$ cat src/rtl/bist_pkg.sv
// Shared types and the Galois step used by both the stimulus LFSR and the
// response MISR of the s27 self-test driver.
package bist_pkg;

   typedef enum logic [2:0] {
      ST_IDLE,
      ST_INIT,
      ST_RUN,
      ST_DRAIN,
      ST_DONE
   } state_t;

   // x^8 + x^4 + x^3 + x^2 + 1
   localparam logic [7:0] POLY8 = 8'h1D;

   function automatic logic [7:0] galois8_step(input logic [7:0] value,
                                               input logic [7:0] in);
      return {value[6:0], 1'b0} ^ (value[7] ? POLY8 : 8'h00) ^ in;
   endfunction

endpackage

$ cat src/rtl/galois_reg8.sv
// 8-bit Galois shift register with seed load, step enable and parallel XOR
// input; serves as LFSR (in tied to zero) or as MISR.
module galois_reg8
   import bist_pkg::*;
#(
   parameter logic [7:0] RST_VAL = 8'h00
) (
   input  logic       clk_i,
   input  logic       rst_i,
   input  logic       load_i,
   input  logic [7:0] seed_i,
   input  logic       en_i,
   input  logic [7:0] in_i,
   output logic [7:0] q_o
);

   logic [7:0] q_q;
   logic [7:0] q_d;

   // Seed load wins over a step so a restart never folds in a stale sample.
   always_comb begin
      q_d = q_q;
      if (load_i) begin
         q_d = seed_i;
      end else if (en_i) begin
         q_d = galois8_step(q_q, in_i);
      end
   end

   always_ff @(posedge clk_i or posedge rst_i) begin
      if (rst_i) begin
         q_q <= RST_VAL;
      end else begin
         q_q <= q_d;
      end
   end

   assign q_o = q_q;

endmodule

$ cat src/rtl/bist_s27_driver.sv
// Self-test driver for the s27 benchmark: flush, LFSR pattern phase and
// latency drain, with MISR compaction of the response and golden compare.
module bist_s27_driver
   import bist_pkg::*;
#(
   parameter int unsigned         N_IN      = 4,
   parameter int unsigned         N_OUT     = 1,
   parameter logic [7:0]          LFSR_SEED = 8'h01,
   parameter int unsigned         PATTERNS  = 255,
   parameter int unsigned         INIT_CYC  = 4,
   parameter logic [N_IN-1:0]     INIT_VEC  = '0,
   parameter int unsigned         LAT       = 0,
   parameter logic [7:0]          MISR_SEED = 8'h00,
   parameter logic [7:0]          GOLDEN    = 8'h00
) (
   input  logic              CK,
   input  logic              RST,
   input  logic              START,
   output logic [N_IN-1:0]   DUT_IN,
   input  logic [N_OUT-1:0]  DUT_OUT,
   output logic              BUSY,
   output logic              DONE,
   output logic              PASS,
   output logic [7:0]        SIGNATURE,
   output logic [15:0]       PAT_CNT
);

   localparam logic [7:0]  SEED_EFF  = (LFSR_SEED == 8'h00) ? 8'h01 : LFSR_SEED;
   localparam int unsigned SR_W      = (LAT > 0) ? LAT : 1;
   localparam logic [15:0] PAT_MAX   = 16'(PATTERNS);
   localparam logic [15:0] PAT_LAST  = 16'(PATTERNS - 1);
   localparam logic [7:0]  INIT_LAST = 8'(INIT_CYC - 1);
   localparam logic [7:0]  LAT_LAST  = 8'(LAT - 1);

   function automatic logic [15:0] sat_inc(input logic [15:0] cnt);
      return (cnt >= PAT_MAX) ? cnt : cnt + 16'd1;
   endfunction

   state_t            state_q, state_d;
   logic [N_IN-1:0]   dut_in_q, dut_in_d;
   logic [15:0]       pat_cnt_q, pat_cnt_d;
   logic [7:0]        cyc_cnt_q, cyc_cnt_d;
   logic [SR_W-1:0]   run_sr_q, run_sr_d;
   logic              seed_load;
   logic              lfsr_en;
   logic              cap_en;
   logic [7:0]        lfsr_q;
   logic [7:0]        lfsr_nxt;
   logic [7:0]        misr_q;
   logic [7:0]        misr_in;
   logic              unused_lfsr_hi;

   assign lfsr_nxt       = galois8_step(lfsr_q, 8'h00);
   assign unused_lfsr_hi = ^{lfsr_q, lfsr_nxt};

   // The RUN-flag pipe lines each response up with the pattern that caused it.
   assign cap_en = (LAT == 0) ? (state_q == ST_RUN) : run_sr_q[SR_W-1];

   always_comb begin
      misr_in              = '0;
      misr_in[N_OUT-1:0]   = DUT_OUT;
   end

   always_comb begin
      state_d   = state_q;
      dut_in_d  = dut_in_q;
      pat_cnt_d = pat_cnt_q;
      cyc_cnt_d = cyc_cnt_q;
      run_sr_d  = (run_sr_q << 1) | SR_W'(state_q == ST_RUN);
      seed_load = 1'b0;
      lfsr_en   = 1'b0;
      unique case (state_q)
         ST_IDLE, ST_DONE: begin
            if (START) begin
               seed_load = 1'b1;
               pat_cnt_d = '0;
               cyc_cnt_d = '0;
               run_sr_d  = '0;
               if (INIT_CYC == 0) begin
                  state_d  = ST_RUN;
                  dut_in_d = SEED_EFF[N_IN-1:0];
               end else begin
                  state_d  = ST_INIT;
                  dut_in_d = INIT_VEC;
               end
            end
         end
         ST_INIT: begin
            if (cyc_cnt_q == INIT_LAST) begin
               state_d   = ST_RUN;
               cyc_cnt_d = '0;
               dut_in_d  = lfsr_q[N_IN-1:0];
            end else begin
               cyc_cnt_d = cyc_cnt_q + 8'd1;
            end
         end
         ST_RUN: begin
            lfsr_en   = 1'b1;
            pat_cnt_d = sat_inc(pat_cnt_q);
            dut_in_d  = lfsr_nxt[N_IN-1:0];
            if (pat_cnt_q == PAT_LAST) begin
               dut_in_d  = dut_in_q;
               cyc_cnt_d = '0;
               state_d   = (LAT == 0) ? ST_DONE : ST_DRAIN;
            end
         end
         ST_DRAIN: begin
            if (cyc_cnt_q == LAT_LAST) begin
               state_d = ST_DONE;
            end else begin
               cyc_cnt_d = cyc_cnt_q + 8'd1;
            end
         end
         default: state_d = ST_IDLE;
      endcase
   end

   always_ff @(posedge CK or posedge RST) begin
      if (RST) begin
         state_q   <= ST_IDLE;
         dut_in_q  <= INIT_VEC;
         pat_cnt_q <= '0;
         cyc_cnt_q <= '0;
         run_sr_q  <= '0;
      end else begin
         state_q   <= state_d;
         dut_in_q  <= dut_in_d;
         pat_cnt_q <= pat_cnt_d;
         cyc_cnt_q <= cyc_cnt_d;
         run_sr_q  <= run_sr_d;
      end
   end

   galois_reg8 #(.RST_VAL(SEED_EFF)) u_lfsr (
      .clk_i  (CK),
      .rst_i  (RST),
      .load_i (seed_load),
      .seed_i (SEED_EFF),
      .en_i   (lfsr_en),
      .in_i   (8'h00),
      .q_o    (lfsr_q)
   );

   galois_reg8 #(.RST_VAL(MISR_SEED)) u_misr (
      .clk_i  (CK),
      .rst_i  (RST),
      .load_i (seed_load),
      .seed_i (MISR_SEED),
      .en_i   (cap_en),
      .in_i   (misr_in),
      .q_o    (misr_q)
   );

   assign DUT_IN    = dut_in_q;
   assign BUSY      = (state_q == ST_INIT) || (state_q == ST_RUN) || (state_q == ST_DRAIN);
   assign DONE      = (state_q == ST_DONE);
   assign PASS      = (state_q == ST_DONE) && (misr_q == GOLDEN);
   assign SIGNATURE = misr_q;
   assign PAT_CNT   = pat_cnt_q;

endmodule
$ cat config.mk
export PLATFORM = ihp-sg13g2
export DESIGN_NAME = bist_s27_driver
export DESIGN_NICKNAME = d
export VERILOG_FILES = /design/src/rtl/bist_pkg.sv /design/src/rtl/galois_reg8.sv /design/src/rtl/bist_s27_driver.sv
export SDC_FILE = /design/constraint.sdc
export NUM_CORES = 1
export LEC_CHECK = 0
export BUFFER_PORTS_ARGS = -buffer_cell sg13g2_buf_2
export CAP_MARGIN = 20
export CORE_ASPECT_RATIO = 1.25
export CORE_MARGIN = 20
export CORE_UTILIZATION = 30
export CTS_CLUSTER_SIZE = 6
export DETAILED_ROUTE_END_ITERATION = 12
export PLACE_DENSITY_LB_ADDON = 0.15
export SLEW_MARGIN = 20
export SYNTH_ARGS = -nofsm -noshare
export SYNTH_HDL_FRONTEND = slang
export SYNTH_HIERARCHICAL = 1
export SYNTH_SLANG_ARGS = --single-unit
$ cat constraint.sdc
create_clock -name CK -period 1.3 [get_ports CK]
set_input_delay 0.26 -clock CK [delete_from_list [all_inputs] [get_ports CK]]
set_output_delay 0.26 -clock CK [all_outputs]
set_load 0.02 [all_outputs]
==> results of run 1 <==
[critical path, cell delays in order, from the launching register on]
cell,delay (ps)
dfrbpq_2,190
nand4_1,150
or4_1,190
o21ai_1,90
buf_2,110
buf_2,90
nand4_1,110
a221oi_1,140
[power by group through the flow]
stage                     logic, W  registers (W)  clock network [W]
final                      0.00181        0.00279           0.000646
after global routing       0.00201        0.00284           0.000733
after CTS                  0.00179        0.00280           0.000676
after detailed placement   0.00177        0.00282                  0
after global placement     0.00176        0.00283                  0
after floorplan            0.00119        0.00287                  0
[cells by family (layout without fill, tap and decap cells)]
kind of cell              after synthesis  count (layout)
AOI/OAI and AO/OA                      52              52
other                                   2              31
xor gates and xnor gates               21              21
buffers and inverters                  30             120
muxes                                  14              14
DFF                                    47              47
and+or+nand+nor                       115             115
[final cells by class]
cell class	count	area [sq um]
Inverter	22	123
Sequential cell	47	2310
Clock buffer	15	174
Fill cell	1001	9500
Tie cell	31	225
Multi-Input combinational cell	202	2200
Timing Repair Buffer	82	738
Clock inverter	1	5.44
[timing repair]
action                     in CTS  in global routing
gates resized for setup         2                 13
setup endpoints to repair       1                 24
setup buffers                   1                  2
pin swaps                       1                  4
[metal layers]
layer | GRT usage [%] | wire length, um
Metal5 | 0 | 0
Metal3 | 7.09 | 3860
Metal2 | 11.6 | 4890
Metal4 | 0 | 75
[registers in the layout, summed over array words and instances (netlist names)]
name        cells
u_lfsr/q_o      8
u_misr/q_o      8
PAT_CNT        16
DUT_IN          4
state_q         3
cyc_cnt_q       8
[cell usage in the layout (no fill, tap or decap), types with 5 or more instances in the layout]
cell	synthesis	layout
and2_1	12	12
buf_4	1	11
nand2b_1	6	6
dfrbpq_2	0	5
a22oi_1	16	16
nand2_1	12	11
buf_1	3	39
nor4_1	11	9
o21ai_1	13	13
mux2_2	5	5
nor2_1	24	22
nor2b_1	11	11
a21oi_1	18	17
xnor2_1	17	17
dfrbpq_1	47	42
mux2_1	9	9
inv_1	21	21
nand3_1	14	14
nand3b_1	6	6
buf_2	0	44
nand4_1	5	5
tielo	1	30
[per-stage QoR]
| step | instances | area [sq um] | power, W |
|---|---|---|---|
| floorplan | 310 | 4970 | 0.00405 |
| CTS | 398 | 5700 | 0.00526 |
| detailed placement | 381 | 5500 | 0.00460 |
| finish | 400 | 5780 | 0.00525 |
| global route | 400 | 5780 | 0.00559 |
| global placement | 381 | 5500 | 0.00460 |
[path summary, 6_finish.rpt]
| check | startpoint | to | cells after the start |
|---|---|---|---|
| worst max-delay path | PAT_CNT[5]$_DFFE_PP0P_ | cyc_cnt_q[2]$_DFFE_PP0P_ | 7 |
| worst max register to register | PAT_CNT[5]$_DFFE_PP0P_ | cyc_cnt_q[2]$_DFFE_PP0P_ | 7 |
| max in group asynchronous | RST | DUT_IN[0]$_DFFE_PP0P_ | 3 |
| worst min-delay path | START | state_q[2]$_DFFE_PP0P_ | 2 |
| worst min register to register | PAT_CNT[11]$_DFFE_PP0P_ | PAT_CNT[11]$_DFFE_PP0P_ | 1 |
| min in group asynchronous | RST | state_q[0]$_DFFE_PP0P_ | 2 |
==> key figures, run 1 <==
Place
  • Buffers on Ports: 34
  • Final HPWL from detailed placement: 6840 um
  • Setup slack at placement: 17.6 ps
  • Final Wtd Congestion: 0.503

Min path
  • Hold Path Class: in -> reg

Route
  • DR pass1 iterations: 4
  • Residual DRC: 0
  • Final ANT Viol Nets: 0
  • Final wirelength: 8830 um
  • Vias per std cell: 5.58
  • Vias: 2230
  • Drt initial violations: 52
  • WL per Instance: 22.1 um

Logic synthesis
  • #FFs+latches synth: 47
  • Post-synthesis mux area share: 5.53%
  • Compound-gate portion of the synthesized area: 10.9%
  • Xor-xnor portion of the synthesized cell area: 6.41%
  • Simple-Gate Fraction of Synth Area: 22.6%
  • Synth Flop Type: dfrbpq_1
  • Area leader, netlist: dfrbpq_1
  • Post-synthesis sequential area ratio: 48.4%
  • List of most frequent post-synthesis cells: 47 x dfrbpq_1, 24 x nor2_1, 21 x inv_1
  • Largest family of logic cells by synthesized area: simple AND/OR/NAND/NOR gates
  • Cells after Synth: 281
  • Synth area leaders: dfrbpq_1 48%, xnor2_1 5.2%, nor2_1 3.7%, a22oi_1 3.7%, a21oi_1 3.4%
  • Yosys top cell area share: 48.4%
  • Synthesized cell area: 4760 sq um
  • Most common cell in the synthesized netlist: dfrbpq_1
  • Syn avg cell area: 16.9 sq um
  • Netlist cell types: 34
  • YS warnings: 5

Timing
  • Worst setup margin: 99.0 ps
  • Clk_skew: 7.85 ps
  • Final hold vios: 0
  • Final hold slack: 187 ps
  • Max-fanout violation count: 0
  • Max Clk Rate: 833 MHz
  • Setup-failing EPs final: 0
  • Slew @ Worst Pin: 247 ps
  • Relative slew slack: 90.1%
  • Setup TNS: 0 ps
  • Min cycle time layout: 1200 ps
  • Period utilization: 92.4%
  • RSZ-0062 raised after global routing: yes
  • Max-slew violation count: 0

Power
  • Int Pwr: 0.00373 W
  • Total power per unit cell area: 908 nW/um^2
  • Leak: 614 nW
  • Clk pwr share: 12.3%
  • Comb pwr share: 34.5%
  • Seq pwr share: 53.2%
  • Sw power: 0.00152 W
  • Sw Share: 28.9%
  • VDD IR-drop max: 6.59 mV

Global routing
  • First-pass GRT wire length: 14200 um
  • Vias in the first global route: 2296
  • Pin count of the biggest net entering global routing: 9
  • GRT Total Usage: 4.53%
  • Overflow after GRT: 0
  • Initial antenna violation count: 0

Final layout
  • Number of diodes: 0
  • Proportion of layout cells with a drive suffix above 1: 19.3%
  • Nets: 399
  • Post-layout util: 37.8%
  • Area growth from synthesis to layout: 21.6%

Floorplan
  • Tap Cells: 0
  • IO Pins: 35
  • Initial Util: 31.1%
  • Num rows: 36
  • Die area: 27600 sq um
  • Core area: 15300 sq um
  • Die Width: 153 um
  • Die Y-Extent: 181 um

Clock tree
  • CTS tree: built
  • Latest clock arrival within the worst-skew pair: 240 ps
  • CTS buffer count: 9
  • Clk root buf: buf_4
  • CTS H-tree depth: 3
  • Max clock buf depth: 2
  • CTS hold repair buffers: 0
  • Clock sinks: 47
  • Reg clk slew, reported paths: 50 ps

Run status
  • Outcome: completed

Critical path
  • CP endpoint kind: flip-flop
  • Worst Path Class, Setup: reg -> reg
  • Worst-path maximum fanout: 4
  • Critical Path AT: 1300 ps
  • Worst EP required: 1400 ps
  • Reg-to-reg slack, setup: 100 ps
  • CP startpoint kind: flip-flop

Flow run
  • Maxcap violations: 0
No activity file was read; power rests on OpenSTA's default activity.
==> inputs of run 2 (changes only) <==
--- a/config.mk
+++ b/config.mk
@@ -16,5 +16,4 @@
 export SLEW_MARGIN = 20
 export SYNTH_ARGS = -nofsm -noshare
 export SYNTH_HDL_FRONTEND = slang
-export SYNTH_HIERARCHICAL = 1
 export SYNTH_SLANG_ARGS = --single-unit
==> run 2 against run 1 <==
  * Sequential cell count is the same
  * Combinational power is 34% lower
  * Cell count fell by 24%
  * Setup slack better by 12 ps
  * Area after synthesis is 11% lower
  * Sequential power fell by 7.5%
  * Sequential share of layout area is 8.0 points higher
  * Routed wire length decreased by 9.6%
  * Count of clock-buffer cells in the layout shrank 6
  * Power fell by 17%
==> key figures, run 2 <==
Run status
  • Outcome: completed (unchanged)

Final layout
  • Nets: 309 (was 399)
  • Fillcell total: 907 (was 1001)
  • Post-layout util: 35.2% (was 37.8%)
  • Largest register FFs: 16 (unchanged)
  • Number of diodes: 0 (unchanged)
  • Commonest non-fill, non-tap cells in the layout: 47 x dfrbpq_1, 35 x buf_2, 26 x inv_1 (was 44 x buf_2, 42 x dfrbpq_1, 39 x buf_1)
  • Multi-input combinational cell area: 1710 sq um (was 2200 sq um)
  • Proportion of layout cells with a drive suffix above 1: 18.8% (was 19.3%)
  • Most common library cell in the layout ignoring fill and taps: dfrbpq_1 (was buf_2)
  • Register area: 2300 sq um (was 2310 sq um)
  • Area growth from synthesis to layout: 13.1% (was 21.6%)

Critical path
  • Worst EP required: 1040 ps (was 1400 ps)
  • CP startpoint kind: flip-flop (unchanged)
  • CP top delay family: simple AND/OR/NAND/NOR gates (unchanged)
  • CP bufs+invs: 1 (was 2)
  • Worst Path Class, Setup: reg -> out (was reg -> reg)
  • Critical Path AT: 930 ps (was 1300 ps)
  • Worst path max stage delay: 240 ps (was 190 ps)
  • Crit-path slowest cell: dfrbpq_1 (was dfrbpq_2)
  • CP endpoint kind: output pin (was flip-flop)
  • Critical path cell sequence: nor2_2 -> and2_1 -> and3_1 -> buf_2 (was nand4_1 -> or4_1 -> o21ai_1 -> buf_2 -> buf_2 -> nand4_1 -> a221oi_1)
  • Worst-path maximum fanout: 7 (was 4)

Route
  • WL per Instance: 26.3 um (was 22.1 um)
  • Highest metal used: Metal4 (unchanged)
  • Metal3 wire len: 3490 um (was 3860 um)
  • Final wirelength: 7990 um (was 8830 um)
  • Final ANT Viol Nets: 0 (unchanged)
  • Residual DRC: 0 (unchanged)
  • Metal2 Routed Length: 4350 um (was 4890 um)
  • Routed wl Metal4: 140 um (was 75 um)
  • DR pass1 iterations: 4 (unchanged)
  • Drt initial violations: 76 (was 52)
  • Vias per std cell: 6.36 (was 5.58)
  • Vias: 1933 (was 2230)

Logic synthesis
  • Most common cell in the synthesized netlist: dfrbpq_1 (unchanged)
  • YS warnings: 1 (was 5)
  • #FFs+latches synth: 47 (unchanged)
  • Area leader, netlist: dfrbpq_1 (unchanged)
  • Synthesized cell area: 4240 sq um (was 4760 sq um)
  • Synth area leaders: dfrbpq_1 54%, a22oi_1 4.3%, nor2_1 4.1%, inv_1 3.2%, a21oi_1 2.8% (was dfrbpq_1 48%, xnor2_1 5.2%, nor2_1 3.7%, a22oi_1 3.7%, a21oi_1 3.4%)
  • Netlist cell types: 36 (was 34)
  • Synth Flop Type: dfrbpq_1 (unchanged)
  • Cells after Synth: 244 (was 281)
  • Post-synthesis sequential area ratio: 54.3% (was 48.4%)
  • Yosys top cell area share: 54.3% (was 48.4%)
  • Post-Syn Nets: 248
  • Syn avg cell area: 17.4 sq um (was 16.9 sq um)
  • List of most frequent post-synthesis cells: 47 x dfrbpq_1, 25 x inv_1, 24 x nor2_1 (was 47 x dfrbpq_1, 24 x nor2_1, 21 x inv_1)

Place
  • Setup slack at placement: 142 ps (was 17.6 ps)
  • Buffers on Ports: 34 (unchanged)
  • Final Wtd Congestion: 0.518 (was 0.503)
  • Final HPWL from detailed placement: 6170 um (was 6840 um)

Timing
  • Final hold slack: 243 ps (was 187 ps)
  • Period utilization: 91.5% (was 92.4%)
  • Max-slew violation count: 0 (unchanged)
  • Min cycle time layout: 1190 ps (was 1200 ps)
  • Max-fanout violation count: 0 (unchanged)
  • Setup-failing EPs final: 0 (unchanged)
  • Clk_skew: 10.1 ps (was 7.85 ps)
  • Slew @ Worst Pin: 257 ps (was 247 ps)
  • Worst setup margin: 111 ps (was 99.0 ps)
  • RSZ-0062 raised after global routing: no (was yes)
  • Max Clk Rate: 841 MHz (was 833 MHz)
  • Relative slew slack: 89.7% (was 90.1%)
  • Final hold vios: 0 (unchanged)
  • Setup TNS: 0 ps (unchanged)

Clock tree
  • Clock sinks: 47 (unchanged)
  • Max clock buf depth: 2 (unchanged)
  • Clk root buf: buf_4 (unchanged)
  • CTS H-tree depth: 3 (unchanged)
  • CTS buffer count: 9 (unchanged)
  • Latest clock arrival within the worst-skew pair: 240 ps (about the same)
  • CTS tree: built (unchanged)
  • Reg clk slew, reported paths: 50 ps (about the same)
  • CTS hold repair buffers: 0 (unchanged)

Global routing
  • Initial antenna violation count: 0 (unchanged)
  • Pin count of the biggest net entering global routing: 9 (unchanged)
  • GRT Total Usage: 4.51% (was 4.53%)
  • First-pass GRT wire length: 12900 um (was 14200 um)
  • Overflow after GRT: 0 (unchanged)
  • Vias in the first global route: 1973 (was 2296)

Power
  • VDD IR-drop max: 6.25 mV (was 6.59 mV)
  • Total power per unit cell area: 908 nW/um^2 (about the same)
  • Final Power: 0.00436 W (was 0.00525 W)
  • Leak: 569 nW (was 614 nW)

Floorplan
  • Num rows: 34 (was 36)
  • Die area: 25300 sq um (was 27600 sq um)
  • IO Pins: 35 (unchanged)
  • Tap Cells: 0 (unchanged)
  • Core area: 13600 sq um (was 15300 sq um)
  • Die Width: 146 um (was 153 um)
  • Die Y-Extent: 173 um (was 181 um)
  • Initial Util: 31.1% (about the same)

Min path
  • Hold Path Class: in -> reg (unchanged)

Flow run
  • Maxcap violations: 0 (unchanged)
-- run 2: cell types whose count changed in the layout (fill, tap and decap cells not counted), sizes merged, moves of 4 or more --
cell	delta
nor4	-6
xor2	+4
mux2	-9
nand3b	-6
xnor2	-16
tielo	-30
nor3	+8
nor2b	-4
buf	-29
nand2	-7
-- run 2: through the flow --
stage / instances / area, sq um
6_report: 304 / 4800
3_3_place_gp: 294 / 4660
2_1_floorplan: 244 / 4240
4_1_cts: 304 / 4790
5_1_grt: 304 / 4800
3_5_place_dp: 294 / 4660
-- run 2: cell type report --
type | instances | share of cell area [%]
timing repair buffer | 59 | 10.7
multi-input combinational | 163 | 35.6
sequential | 47 | 48.0
clock buffer | 9 | 2.72
inverter | 25 | 2.84
clock inverter | 1 | 0.113
-- run 2: path summary, 6_finish.rpt --
path / startpoint / end / slack [ps] / cells after the start
worst max-delay path: state_q[1]$_DFFE_PP0P_ / PASS / 110 / 4
worst min-delay path: START / PAT_CNT[6]$_DFFE_PP0P_ / 240 / 2
worst max register to register: PAT_CNT[4]$_DFFE_PP0P_ / DUT_IN[2]$_DFFE_PP0P_ / 140 / 5
worst min register to register: PAT_CNT[14]$_DFFE_PP0P_ / PAT_CNT[14]$_DFFE_PP0P_ / 300 / 1
max in group asynchronous: RST / u_misr.q_o[0]$_DFFE_PP0P_ / 620 / 3
min in group asynchronous: RST / u_lfsr.q_o[0]$_DFFE_PP1P_ / 370 / 2
-- run 2: timing repair --
action                                  in CTS  in global routing
endpoints found under the setup margin       0                  1
setup buffers                                0                  0
gates resized for setup                      0                  1
-- run 2: metal layers --
| layer | GRT usage [%] | vias up |
|---|---|---|
| Metal2 | 11.7 | 898 |
| Metal3 | 6.86 | 26 |
| Metal5 | 0 | - |
| Metal4 | 0 | 0 |
| Metal1 | - | 1009 |
-- run 2: report_power, final --
| group | total (W) | switching [W] | internal [W] |
|---|---|---|---|
| Clock | 0.000571 | 0.000313 | 0.000257 |
| Combinational | 0.00120 | 0.000713 | 0.000490 |
| Sequential | 0.00258 | 0.000192 | 0.00239 |
-- run 2: cells by family (layout without fill, tap and decap cells) --
family,count (synthesis),after routing,share of synthesized area (%)
multiplexers,5,5,2.14
AO/OA/AOI/OAI,47,47,11.5
buffers and inverters,34,94,5.56
AND/OR/NAND/NOR,102,102,23.4
flip-flops,47,47,54.3
XOR/XNOR,9,9,3.08
==> inputs of run 3 (changes only) <==
--- a/config.mk
+++ b/config.mk
@@ -9,7 +9,7 @@
 export CAP_MARGIN = 20
 export CORE_ASPECT_RATIO = 1.25
 export CORE_MARGIN = 20
-export CORE_UTILIZATION = 30
+export CORE_UTILIZATION = 40
 export CTS_CLUSTER_SIZE = 6
 export DETAILED_ROUTE_END_ITERATION = 12
 export PLACE_DENSITY_LB_ADDON = 0.15
==> run 3 against run 2 <==
  * Sequential power barely moved
  * Cell count unchanged
  * Die area decreased by 19%
  * Final area rose by 0.34%
  * Combinational power hardly changed
  * Utilization is 13 points higher
  * Worst hold slack lost 19 ps
  * Via count shrank 4.3%
  * First-iteration DRC count grew 39%
  * Power is essentially flat
  * Critical path type unchanged
  * Critical endpoint unchanged
  * Largest power group unchanged
==> key figures, run 3 (synthesis gave the netlist of run 2 again) <==
Place
  • Buffers on Ports: 34 (unchanged)
  • Final HPWL from detailed placement: 5810 um (was 6170 um)
  • Final Wtd Congestion: 0.520 (was 0.518)
  • Setup slack at placement: 150 ps (was 142 ps)

Timing
  • Slew @ Worst Pin: 258 ps (was 257 ps)
  • Relative slew slack: 89.7% (about the same)
  • Period utilization: 93.8% (was 91.5%)
  • Max-slew violation count: 0 (unchanged)
  • Worst setup margin: 81.0 ps (was 111 ps)
  • Max-fanout violation count: 0 (unchanged)
  • Clk_skew: 6.58 ps (was 10.1 ps)
  • Max Clk Rate: 820 MHz (was 841 MHz)
  • Min cycle time layout: 1220 ps (was 1190 ps)
  • RSZ-0062 raised after global routing: no (unchanged)
  • Final hold vios: 0 (unchanged)
  • Setup-failing EPs final: 0 (unchanged)
  • Setup TNS: 0 ps (unchanged)

Route
  • Drt initial violations: 106 (was 76)
  • Metal3 wire len: 3330 um (was 3490 um)
  • Residual DRC: 0 (unchanged)
  • Metal2 Routed Length: 4190 um (was 4350 um)
  • Routed wl Metal4: 20 um (was 140 um)
  • Vias: 1850 (was 1933)
  • DR pass1 iterations: 4 (unchanged)
  • Vias per std cell: 6.09 (was 6.36)
  • Highest metal used: Metal4 (unchanged)
  • Final ANT Viol Nets: 0 (unchanged)
  • Final wirelength: 7530 um (was 7990 um)
  • WL per Instance: 24.8 um (was 26.3 um)

Critical path
  • Worst Setup SP: state_q[2]$_DFFE_PP0P_ (was state_q[1]$_DFFE_PP0P_)
  • Reg-to-reg slack, setup: 140 ps (about the same)
  • Worst EP required: 1040 ps (about the same)
  • Worst-path maximum fanout: 7 (unchanged)
  • Worst path max stage delay: 240 ps (about the same)
  • Crit-path slowest cell: dfrbpq_1 (unchanged)
  • CP top delay family: buffers and inverters (was simple AND/OR/NAND/NOR gates)
  • Worst R2R End: DUT_IN[0]$_DFFE_PP0P_ (was DUT_IN[2]$_DFFE_PP0P_)
  • CP bufs+invs: 2 (was 1)
  • Most common cell on crit path: buf_2
  • Critical path cell sequence: buf_2 -> and2_1 -> and3_1 -> buf_2 (was nor2_2 -> and2_1 -> and3_1 -> buf_2)
  • Worst Path Class, Setup: reg -> out (unchanged)
  • Register-to-Register Path Depth: 5 (unchanged)
  • Critical Path AT: 960 ps (was 930 ps)
  • CP startpoint kind: flip-flop (unchanged)
  • CP endpoint kind: output pin (unchanged)
  • Worst flop-to-flop path startpoint: PAT_CNT[2]$_DFFE_PP0P_ (was PAT_CNT[4]$_DFFE_PP0P_)

Clock tree
  • Max clock buf depth: 2 (unchanged)
  • Latest clock arrival within the worst-skew pair: 240 ps (about the same)
  • Post-CTS Setup Inserts: 0 (unchanged)
  • Clk root buf: buf_4 (unchanged)
  • CTS buffer count: 9 (unchanged)
  • CTS tree: built (unchanged)
  • CTS hold repair buffers: 0 (unchanged)
  • CTS H-tree depth: 3 (unchanged)
  • Reg clk slew, reported paths: 50 ps (about the same)
  • Clock sinks: 47 (unchanged)

Floorplan
  • Tap Cells: 0 (unchanged)
  • Die Y-Extent: 155 um (was 173 um)
  • Initial Util: 42.2% (was 31.1%)
  • Num rows: 29 (was 34)
  • Die area: 20500 sq um (was 25300 sq um)
  • Core area: 10100 sq um (was 13600 sq um)
  • IO Pins: 35 (unchanged)
  • Die Width: 132 um (was 146 um)

Power
  • Total power per unit cell area: 905 nW/um^2 (was 908 nW/um^2)
  • Leak: 346 nW (was 569 nW)
  • VDD IR-drop max: 8.29 mV (was 6.25 mV)

Final layout
  • Area growth from synthesis to layout: 13.5% (was 13.1%)
  • Number of diodes: 0 (unchanged)
  • Nets: 309 (unchanged)
  • Commonest non-fill, non-tap cells in the layout: 46 x dfrbpq_1, 37 x buf_2, 26 x inv_1 (was 47 x dfrbpq_1, 35 x buf_2, 26 x inv_1)
  • Largest register FFs: 16 (unchanged)
  • Proportion of layout cells with a drive suffix above 1: 20.1% (was 18.8%)
  • Most common library cell in the layout ignoring fill and taps: dfrbpq_1 (unchanged)

Global routing
  • Vias in the first global route: 1950 (was 1973)
  • Pin count of the biggest net entering global routing: 9 (unchanged)
  • GRT Total Usage: 5.34% (was 4.51%)
  • Overflow after GRT: 0 (unchanged)
  • Initial antenna violation count: 0 (unchanged)
  • First-pass GRT wire length: 12100 um (was 12900 um)

Run status
  • Outcome: completed (unchanged)

Min path
  • Hold EP: u_lfsr.q_o[0]$_DFFE_PP1P_ (was PAT_CNT[6]$_DFFE_PP0P_)
  • Hold Path Depth: 2 (unchanged)
  • Hold Path Class: in -> reg (unchanged)
  • Critical hold path startpoint: START (unchanged)

Flow run
  • Maxcap violations: 0 (unchanged)
[run 3: cell count changes in the layout (fill, tap and decap cells not counted)]
cell      delta
buf_4        +2
nor2_2       -1
dfrbpq_1     -1
buf_2        +2
buf_1        -4
nor2_1       +1
dfrbpq_2     +1
[run 3: where the power goes]
group / internal [W] / switching [W] / total, W
Clock: 0.000256 / 0.000303 / 0.000560
Combinational: 0.000509 / 0.000715 / 0.00122
Sequential: 0.00240 / 0.000176 / 0.00257
Total: 0.00316 / 0.00119 / 0.00435
[run 3: worst register-to-register path: stages (launching register included)]
cell and delay (ps):
dfrbpq_1 240, and4_1 220, and4_1 200, nand3_1 100, nor2b_2 140, mux2_1 150
[run 3: worst max path at each step]
stage | end | slack [ps] | cells after the start
4_1_cts | PASS | 10 | 4
3_5_place_dp | cyc_cnt_q[7]$_DFFE_PP0P_ | 150 | 5
3_3_place_gp | DUT_IN[1]$_DFFE_PP0P_ | 180 | 5
2_1_floorplan | DUT_IN[0]$_DFFE_PP0P_ | 10 | 1
6_report | PASS | 80 | 4
5_1_grt | PASS | 8 | 4
[run 3: metal layers]
metal	global-route usage, %	up-vias
Metal5	0	-
Metal3	8.19	12
Metal1	-	1013
Metal4	0	0
Metal2	13.9	825
[run 3: area by class of cell]
| class | instances | area (sq um) |
|---|---|---|
| Multi-Input combinational cell | 163 | 1700 |
| Clock buffer | 9 | 131 |
| Timing Repair Buffer | 59 | 533 |
| Inverter | 25 | 136 |
| Sequential cell | 47 | 2300 |
| Fill cell | 614 | 5240 |
| Clock inverter | 1 | 5.44 |
[run 3: through the flow]
| stage | total power [W] | area [sq um] | cells | hold slack (ps) | util [%] |
|---|---|---|---|---|---|
| 6_report | 0.00435 | 4810 | 304 | 224 | 47.9 |
| 5_1_grt | 0.00459 | 4810 | 304 | 208 | 47.9 |
| 4_1_cts | 0.00437 | 4790 | 304 | 216 | 47.6 |
| 3_5_place_dp | 0.00380 | 4650 | 294 | 287 | 46.3 |
| 3_3_place_gp | 0.00379 | 4650 | 294 | 288 | 46.3 |
| 2_1_floorplan | 0.00344 | 4240 | 244 | 279 | - |
[run 3: what timing repair did]
action / 4_1_cts / 5_1_grt
setup endpoints to repair: 2 / 2
pin swaps: 0 / 0
resized for setup: 1 / 5
